$ cat src/rtl/serial_adder_seq_pkg.sv
// rtl/serial_adder_seq_pkg.sv - shared types and constants for the serial adder sequencer
package serial_adder_seq_pkg;

    localparam int DIGIT_W = 2;

    typedef enum logic [1:0] {
        S_IDLE = 2'd0,
        S_RUN  = 2'd1,
        S_DONE = 2'd2
    } state_t;

    // Digit counter width; at least one bit even when there is a single digit.
    function automatic int cnt_width(input int ndig);
        return (ndig <= 1) ? 1 : $clog2(ndig);
    endfunction

endpackage

$ cat src/rtl/serial_adder_seq_if.sv
// rtl/serial_adder_seq_if.sv - operand/result valid-ready bus of the serial adder sequencer
interface serial_adder_seq_if #(
    parameter int WIDTH = 8
);
    logic             in_valid;
    logic             in_ready;
    logic [WIDTH-1:0] in_lhs;
    logic [WIDTH-1:0] in_rhs;
    logic             in_cin;
    logic             out_valid;
    logic             out_ready;
    logic [WIDTH-1:0] out_sum;
    logic             out_cout;

    modport master (
        output in_valid, in_lhs, in_rhs, in_cin, out_ready,
        input  in_ready, out_valid, out_sum, out_cout
    );

    modport slave (
        input  in_valid, in_lhs, in_rhs, in_cin, out_ready,
        output in_ready, out_valid, out_sum, out_cout
    );
endinterface

$ cat src/rtl/serial_adder_seq_adder.sv
// rtl/serial_adder_seq_adder.sv - combinational 2-bit digit adder with carry
module adder
    import serial_adder_seq_pkg::*;
(
    input  logic [DIGIT_W-1:0] lhs,
    input  logic [DIGIT_W-1:0] rhs,
    input  logic               cin,
    output logic [DIGIT_W-1:0] out,
    output logic               cout
);

    // Zero-extend to DIGIT_W+1 so the carry falls out of the top bit.
    assign {cout, out} = {1'b0, lhs} + {1'b0, rhs} + {{DIGIT_W{1'b0}}, cin};

endmodule

$ cat src/rtl/serial_adder_seq.sv
// rtl/serial_adder_seq.sv - adds two WIDTH-bit operands one 2-bit digit per clock, LSB first
module serial_adder_seq
    import serial_adder_seq_pkg::*;
#(
    parameter int WIDTH = 8
) (
    input  logic             clk,
    input  logic             reset,
    serial_adder_seq_if.slave bus
);

    localparam int NDIG = WIDTH / DIGIT_W;
    localparam int CNTW = cnt_width(NDIG);

    if (((WIDTH % 2) != 0) || (WIDTH < 2)) begin : g_bad_width
        $error("serial_adder_seq: WIDTH must be even and >= 2");
    end

    state_t            state_q;
    state_t            state_d;
    logic [CNTW-1:0]   cnt_q;
    logic [WIDTH-1:0]  lhs_sr;
    logic [WIDTH-1:0]  rhs_sr;
    logic              carry_q;
    logic [WIDTH-1:0]  sum_q;
    logic              cout_q;
    logic [DIGIT_W-1:0] dig_sum;
    logic              dig_cout;
    logic              last_dig;

    adder u_adder (
        .lhs  (lhs_sr[DIGIT_W-1:0]),
        .rhs  (rhs_sr[DIGIT_W-1:0]),
        .cin  (carry_q),
        .out  (dig_sum),
        .cout (dig_cout)
    );

    assign last_dig      = (cnt_q == CNTW'(NDIG - 1));
    assign bus.in_ready  = (state_q == S_IDLE);
    assign bus.out_valid = (state_q == S_DONE);
    assign bus.out_sum   = sum_q;
    assign bus.out_cout  = cout_q;

    // Next-state: accept in IDLE, walk the digits in RUN, wait for drain in DONE.
    always_comb begin
        state_d = state_q;
        case (state_q)
            S_IDLE:  if (bus.in_valid) state_d = S_RUN;
            S_RUN:   if (last_dig)     state_d = S_DONE;
            S_DONE:  if (bus.out_ready) state_d = S_IDLE;
            default: state_d = S_IDLE;
        endcase
    end

    // State register.
    always_ff @(posedge clk) begin
        if (reset) state_q <= S_IDLE;
        else       state_q <= state_d;
    end

    // Datapath: capture operands, then retire one digit of the sum per cycle.
    always_ff @(posedge clk) begin
        if (reset) begin
            cnt_q   <= '0;
            lhs_sr  <= '0;
            rhs_sr  <= '0;
            carry_q <= 1'b0;
            sum_q   <= '0;
            cout_q  <= 1'b0;
        end else begin
            case (state_q)
                S_IDLE: begin
                    if (bus.in_valid) begin
                        lhs_sr  <= bus.in_lhs;
                        rhs_sr  <= bus.in_rhs;
                        carry_q <= bus.in_cin;
                        cnt_q   <= '0;
                    end
                end
                S_RUN: begin
                    sum_q[{cnt_q, 1'b0} +: DIGIT_W] <= dig_sum;
                    carry_q <= dig_cout;
                    lhs_sr  <= lhs_sr >> DIGIT_W;
                    rhs_sr  <= rhs_sr >> DIGIT_W;
                    if (last_dig) begin
                        cout_q <= dig_cout;
                        cnt_q  <= '0;
                    end else begin
                        cnt_q  <= cnt_q + CNTW'(1);
                    end
                end
                default: ;
            endcase
        end
    end

endmodule
$ cat src/flat_wrapper.sv
// flat-port wrapper written by rule: the top's interface ports become plain ports
module serial_adder_seq_flat import serial_adder_seq_pkg::*;
#(
    parameter int WIDTH = 8
)
  (clk, reset, bus_in_valid, bus_in_lhs, bus_in_rhs, bus_in_cin, bus_out_ready, bus_in_ready, bus_out_valid, bus_out_sum, bus_out_cout);
  serial_adder_seq_if #(.WIDTH(WIDTH)) bus_i ();
  input  logic clk;
  input  logic reset;
  input wire logic [$bits(bus_i.in_valid)-1:0] bus_in_valid;
  input wire logic [$bits(bus_i.in_lhs)-1:0] bus_in_lhs;
  input wire logic [$bits(bus_i.in_rhs)-1:0] bus_in_rhs;
  input wire logic [$bits(bus_i.in_cin)-1:0] bus_in_cin;
  input wire logic [$bits(bus_i.out_ready)-1:0] bus_out_ready;
  output wire logic [$bits(bus_i.in_ready)-1:0] bus_in_ready;
  output wire logic [$bits(bus_i.out_valid)-1:0] bus_out_valid;
  output wire logic [$bits(bus_i.out_sum)-1:0] bus_out_sum;
  output wire logic [$bits(bus_i.out_cout)-1:0] bus_out_cout;
  assign bus_i.in_valid = bus_in_valid;
  assign bus_i.in_lhs = bus_in_lhs;
  assign bus_i.in_rhs = bus_in_rhs;
  assign bus_i.in_cin = bus_in_cin;
  assign bus_i.out_ready = bus_out_ready;
  assign bus_in_ready = bus_i.in_ready;
  assign bus_out_valid = bus_i.out_valid;
  assign bus_out_sum = bus_i.out_sum;
  assign bus_out_cout = bus_i.out_cout;
  serial_adder_seq #(.WIDTH(WIDTH)) u_core (.clk(clk), .reset(reset), .bus(bus_i));
endmodule
$ cat config.mk
export PLATFORM = ihp-sg13g2
export DESIGN_NAME = serial_adder_seq_flat
export DESIGN_NICKNAME = d
export VERILOG_FILES = /design/src/rtl/serial_adder_seq_pkg.sv /design/src/rtl/serial_adder_seq_if.sv /design/src/rtl/serial_adder_seq_adder.sv /design/src/rtl/serial_adder_seq.sv /design/src/flat_wrapper.sv
export SDC_FILE = /design/constraint.sdc
export NUM_CORES = 1
export LEC_CHECK = 0
export BUFFER_PORTS_ARGS = -buffer_cell sg13g2_buf_2
export CORE_ASPECT_RATIO = 0.7
export CORE_MARGIN = 35
export CORE_UTILIZATION = 25
export CTS_CLUSTER_SIZE = 7
export DETAILED_ROUTE_END_ITERATION = 8
export GPL_TIMING_DRIVEN = 0
export HOLD_SLACK_MARGIN = 0.03
export SYNTH_ARGS = -nofsm -noshare
export SYNTH_HDL_FRONTEND = slang
export SYNTH_HIERARCHICAL = 1
export SYNTH_SLANG_ARGS = --single-unit
$ cat constraint.sdc
create_clock -name clk -period 2.3 [get_ports clk]
set_input_delay 0.46 -clock clk [delete_from_list [all_inputs] [get_ports clk]]
set_output_delay 0.46 -clock clk [all_outputs]
set_load 0.005 [all_outputs]
# Yosys cells after proc, flatten, opt, wreduce, memory -nomap -nowiden
# Cells that the tools add are included.
word_totals:
  elab_cells: 38
  in_bits: 21
  ff_bits: 30
op_classes:
  reduce_logical: 5
  addsub: 4
  n_shift: 2
  mux: 14
  n_eq_ne: 6
op_table:
  columns: ["operator", "count"]
  rows:
  - ["8-bit case mux with 2 select lines", 2]
  - ["8-bit 2-to-1 mux", 2]
  - ["2-bit 2-to-1 mux", 5]
  - ["8-bit bitwise mux", 1]
  - ["2-bit by 5-bit variable shift with 8-bit output (first input constant)", 1]
  - ["2-bit by 5-bit indexed part select with 8-bit output", 1]
  - ["2-bit case mux with 3 select lines", 1]
  - ["3-bit negator with 5-bit output", 1]
  - ["2-bit equality test (second input constant)", 2]
  - ["2-bit inequality test (second input constant)", 2]
  - ["2-bit case mux with 2 select lines", 1]
  - ["2-bit AND reduction", 2]
  - ["2-bit by 2-bit adder with 3-bit output", 1]
  - ["3-bit by 1-bit adder with 3-bit output", 1]
  - ["3-bit AND reduction", 1]
  - ["2-bit by 1-bit adder with 2-bit output (second input constant)", 1]
  - ["2-bit by 1-bit equality test with 1-bit output (second input constant)", 1]
  - ["2-bit logical NOT", 1]
  - ["2-bit by 1-bit inequality test with 1-bit output (second input constant)", 1]
  - ["1-bit case mux with 2 select lines", 1]
  - ["2-bit nonzero test", 1]
  - ["1-bit 2-to-1 mux", 1]

# Logic depth before layout (Yosys ltp)
depth:
  word_depth: 4
  depth_mapped: 6
  mapped_depth_nobuf: 6

# Cells and area by module
# Netlist, hierarchy kept.
modules_own_cells:
  columns: ["mod", "n_inst", "area_per_inst_um2", "cells_per_inst"]
  rows:
  - ["serial_adder_seq", 1, 3062.7, 166]
  - ["adder", 1, 103.4, 9]

# Worst setup path after synthesis
# OpenSTA, ideal clock, no wires.
synth_path:
  kind: "input to register"
  startpoint: "input bus_in_valid"
  endpoint: "register u_core.carry_q"
  slack_ns: 1.307
  path_stages: 5
  setup_ns: 0.127
  t_arrival_ns: 0.866
  cell_sequence: "or2_2 buf_4 buf_8 a21oi_1 nor3_2"
synth_via:
  elab_chain_cells: 2
synth_lines:
  columns: ["item", "line", "text"]
  rows:
  - ["start, declared", "flat_wrapper.sv:10", "input wire logic [$bits(bus_i.in_valid)-1:0] bus_in_valid;"]
  - ["2-bit inequality test (no line)", null, null]
  - ["2-bit AND reduction (no line)", null, null]
  - ["end signal, assigned", "serial_adder_seq.sv:77", "carry_q <= bus.in_cin;"]
  - ["end signal, assigned", "serial_adder_seq.sv:83", "carry_q <= dig_cout;"]
  - ["end, declared", "serial_adder_seq.sv:24", "logic carry_q;"]
# Every way passes these cells.
# A chain may end at the register's enable or synchronous reset.

# Worst setup path in the final report
layout_path:
  startpoint: "register u_core.state_q[0]"
  endpoint: "output bus_in_ready"
layout_via:
  elab_chain_cells: 1
layout_lines:
  columns: ["item", "line", "text"]
  rows:
  - ["start, declared", "serial_adder_seq.sv:19", "state_t state_q;"]
  - ["start signal, assigned", "serial_adder_seq.sv:59", "else state_q <= state_d;"]
  - ["2-bit logical NOT", "serial_adder_seq.sv:40", "assign bus.in_ready = (state_q == S_IDLE);"]
  - ["end, declared", "flat_wrapper.sv:15", "output wire logic [$bits(bus_i.in_ready)-1:0] bus_in_ready;"]
# Every way passes these cells.

==> impl_metrics.xml <==
<?xml version="1.0" encoding="UTF-8"?>
<metrics>
  <group name="setup_path">
    <metric name="critPathLaunchType" unit="">flip-flop</metric>
    <metric name="timing.critical_path.fanout_max" unit="">8</metric>
    <metric name="crit_path_cell_chain" unit="">buf_16, buf_8, buf_1, nor2_1, buf_2</metric>
    <metric name="worst-setup-path-type" unit="">flip-flop to primary output</metric>
    <metric name="worst-endpoint-arrival" unit="ns">1.12</metric>
    <metric name="critPathMaxStageDelay" unit="ns">0.21</metric>
    <metric name="endpoint_kind" unit="">primary output</metric>
    <metric name="data_required_time_at_the_worst_endpoint" unit="ns">1.84</metric>
    <metric name="crit_slowest_cell" unit="">dfrbpq_1</metric>
  </group>
  <group name="timing">
    <metric name="setup_viol" unit="">0</metric>
    <metric name="fmax" unit="MHz">633</metric>
    <metric name="drv_slew" unit="">0</metric>
    <metric name="hold_violations" unit="">0</metric>
    <metric name="drv_fanout" unit="">0</metric>
    <metric name="slew-limit-headroom" unit="%">89.8</metric>
    <metric name="post_layout_min_period" unit="ns">1.58</metric>
    <metric name="tightest_slew" unit="ns">0.257</metric>
    <metric name="fin_skew" unit="ns">0.00406</metric>
    <metric name="tns" unit="ns">0</metric>
    <metric name="setup_repair_after_global_routing_missed_its_margin" unit="">no</metric>
    <metric name="timing.final.crit_share" unit="%">68.7</metric>
  </group>
  <group name="layout">
    <metric name="stdcell_area" unit="um2">3900</metric>
    <metric name="num-nets-final" unit="">281</metric>
    <metric name="drive_above_1_share" unit="%">28.1</metric>
    <metric name="commonest_non_fill_non_tap_cell_in_the_layout" unit="">buf_2</metric>
    <metric name="most-common-layout-cells" unit="">buf_2 (33), dfrbpq_1 (30), tiehi (30), a21oi_1 (29)</metric>
    <metric name="n_fill_cell" unit="">826</metric>
    <metric name="seq_area" unit="um2">1470</metric>
    <metric name="total_area_of_multi_input_combinational_cells" unit="um2">1380</metric>
    <metric name="area_growth_syn_to_layout" unit="%">23.2</metric>
    <metric name="antenna-diode-count" unit="">0</metric>
  </group>
  <group name="floorplan">
    <metric name="die_x" unit="um">205</metric>
    <metric name="rows" unit="">24</metric>
    <metric name="io_pins" unit="">32</metric>
    <metric name="tap-cell-count" unit="">0</metric>
    <metric name="placeable_core_region" unit="um2">12200</metric>
    <metric name="die-area" unit="um2">33600</metric>
    <metric name="start_util" unit="%">26.0</metric>
    <metric name="die_height" unit="um">164</metric>
  </group>
  <group name="global_routing">
    <metric name="grt_pass1_wl" unit="mm">11.2</metric>
    <metric name="grt_antenna_before_repair" unit="">0</metric>
    <metric name="first_global_vias" unit="">1641</metric>
    <metric name="gr-usage-all-layers" unit="%">3.11</metric>
    <metric name="grt.overflow.total" unit="">0</metric>
    <metric name="grt_max_degree" unit="">9</metric>
  </group>
  <group name="clocking">
    <metric name="clock_sink_count" unit="">30</metric>
    <metric name="ctsLongestPathBuffers" unit="">2</metric>
    <metric name="tritoncts" unit="">done</metric>
    <metric name="clkLatencyLatePin" unit="ns">0.23</metric>
    <metric name="tritoncts.num_buffers" unit="">9</metric>
    <metric name="cts-hold-fix-buffers" unit="">0</metric>
    <metric name="cts_setup_buffers" unit="">0</metric>
    <metric name="cts.clk_slew.worst_paths" unit="ns">0.04</metric>
    <metric name="clockRootBuffer" unit="">buf_4</metric>
    <metric name="cts_resized" unit="">0</metric>
    <metric name="ctsHtreeMaxLevel" unit="">3</metric>
  </group>
  <group name="run_status">
    <metric name="outcome" unit="">complete, no violations</metric>
  </group>
  <group name="placement">
    <metric name="postPlaceCellArea" unit="um2">3760</metric>
    <metric name="place.port_buffers" unit="">30</metric>
    <metric name="globalplace.congestion" unit="">0.494</metric>
    <metric name="post-dp-hpwl" unit="mm">6.11</metric>
  </group>
  <group name="synth">
    <metric name="syn_area_per_cell" unit="um2">18.1</metric>
    <metric name="ys_seq_area_share" unit="%">46.4</metric>
    <metric name="yosysWarningCount" unit="">5</metric>
    <metric name="synth.lib_cells_used.distinct" unit="">28</metric>
    <metric name="post_synth_instance_area" unit="um2">3170</metric>
    <metric name="postSynthCellCount" unit="">175</metric>
    <metric name="ys_ff_latch" unit="">30</metric>
  </group>
  <group name="route">
    <metric name="detail_route.first_pass.iterations" unit="">4</metric>
    <metric name="detailroute.via_count" unit="">1471</metric>
    <metric name="dr.first_iter.drc_count" unit="">54</metric>
    <metric name="totalWireLength" unit="mm">7.42</metric>
    <metric name="routed_vias_inst" unit="">5.66</metric>
    <metric name="antenna_left" unit="">0</metric>
    <metric name="post_drt_wl_per_cell" unit="um">28.5</metric>
    <metric name="drt_drc_violations_left" unit="">0</metric>
  </group>
  <group name="hold_path">
    <metric name="hp-class" unit="">flip-flop to flip-flop</metric>
  </group>
  <group name="pwr">
    <metric name="p_leak" unit="nW">536</metric>
    <metric name="power.ir.vdd_worst" unit="mV">4.63</metric>
    <metric name="p_total" unit="W">0.00118</metric>
    <metric name="p_per_area" unit="nW/um2">303</metric>
  </group>
  <group name="job">
    <metric name="timing.max_cap.violations" unit="">0</metric>
  </group>
</metrics>
flip-flops by register name (all words and copies together) (netlist names):
register,flops
u_core/bus.out_cout,1
u_core/bus.out_sum,8
u_core/carry_q,1
u_core/cnt_q,2
u_core/lhs_sr,8
u_core/rhs_sr,8
u_core/state_q,2
critical path, delay by kind of cell, from the launching register on:
family                 cells  cell delay, ns
AND/OR/NAND/NOR            1            0.21
flip-flops                 1            0.21
buffers and inverters      4            0.47
routing by layer:
metal	vias to the layer above	GRT usage (%)	wire [um]
Metal1	795	-	-
Metal2	666	6.61	3540
Metal3	10	5.88	3840
Metal4	0	0	37
Metal5	-	0	0
per-stage QoR:
| step | setup WS, ns | hold slack, ns | utilization [%] | cells |
|---|---|---|---|---|
| after floorplan | 1.31 | 0.270 | - | 204 |
| after global placement | 1.14 | 0.287 | 29.9 | 234 |
| after detailed placement | 0.804 | 0.298 | 30.8 | 249 |
| after CTS | 0.739 | 0.307 | 32.0 | 260 |
| after global routing | 0.676 | 0.326 | 32.0 | 260 |
| final | 0.720 | 0.310 | 32.0 | 260 |
area by class of cell:
| type | instances | share of cell area [%] |
|---|---|---|
| sequential | 30 | 37.7 |
| multi-input combinational | 126 | 35.5 |
| timing repair buffer | 45 | 9.77 |
| buffer | 16 | 7.58 |
| tie | 30 | 5.58 |
| clock buffer | 9 | 3.35 |
| clock inverter | 2 | 0.279 |
| inverter | 2 | 0.279 |
synth_stat cells:
library cell | instances | area [um2]
a21o_1 | 1 | 12.7
a21oi_1 | 29 | 263
a22oi_1 | 1 | 10.8
and2_1 | 1 | 9.07
buf_1 | 2 | 14.5
buf_16 | 1 | 45.4
buf_2 | 3 | 27.2
buf_4 | 3 | 43.5
buf_8 | 7 | 165
dfrbpq_1 | 30 | 1470
inv_1 | 2 | 10.9
mux2_1 | 6 | 109
mux2_2 | 7 | 140
nand2_1 | 2 | 14.5
nand2b_1 | 6 | 54.4
nand3_1 | 10 | 90.7
nand4_1 | 5 | 54.4
nor2_1 | 4 | 29.0
nor2_2 | 1 | 10.9
nor2b_1 | 4 | 36.3
nor3_1 | 15 | 136
nor3_2 | 11 | 180
o21ai_1 | 17 | 154
or2_1 | 1 | 9.07
or2_2 | 1 | 10.9
tiehi | 1 | 7.26
xnor2_1 | 3 | 43.5
xor2_1 | 1 | 14.5
cells by family (layout without fill, tap and decap cells):
logic type	Yosys count	count (layout)	share of synthesized area, %
buf+inv	18	74	9.68
compound gates	48	48	13.9
other cells	1	30	0.229
xor+xnor	4	4	1.83
simple gates	61	61	20.1
flops	30	30	46.4
mux	13	13	7.85
power breakdown:
part / switching, W / internal (W)
registers: 0.0000128 / 0.000741
clock network: 0.000131 / 0.000145
logic: 0.0000750 / 0.0000746
path summary, 6_finish.rpt:
kind,startpoint,endpoint,slack [ns],depth (start not counted)
min,u_core/bus.out_sum[5],u_core/bus.out_sum[5],0.31,2
max reg2reg,u_core/state_q[0],u_core/lhs_sr[4],1.08,7
max,u_core/state_q[0],bus_in_ready,0.72,5
min reg2reg,u_core/bus.out_sum[5],u_core/bus.out_sum[5],0.31,2
(Power assumes the default switching activity.)
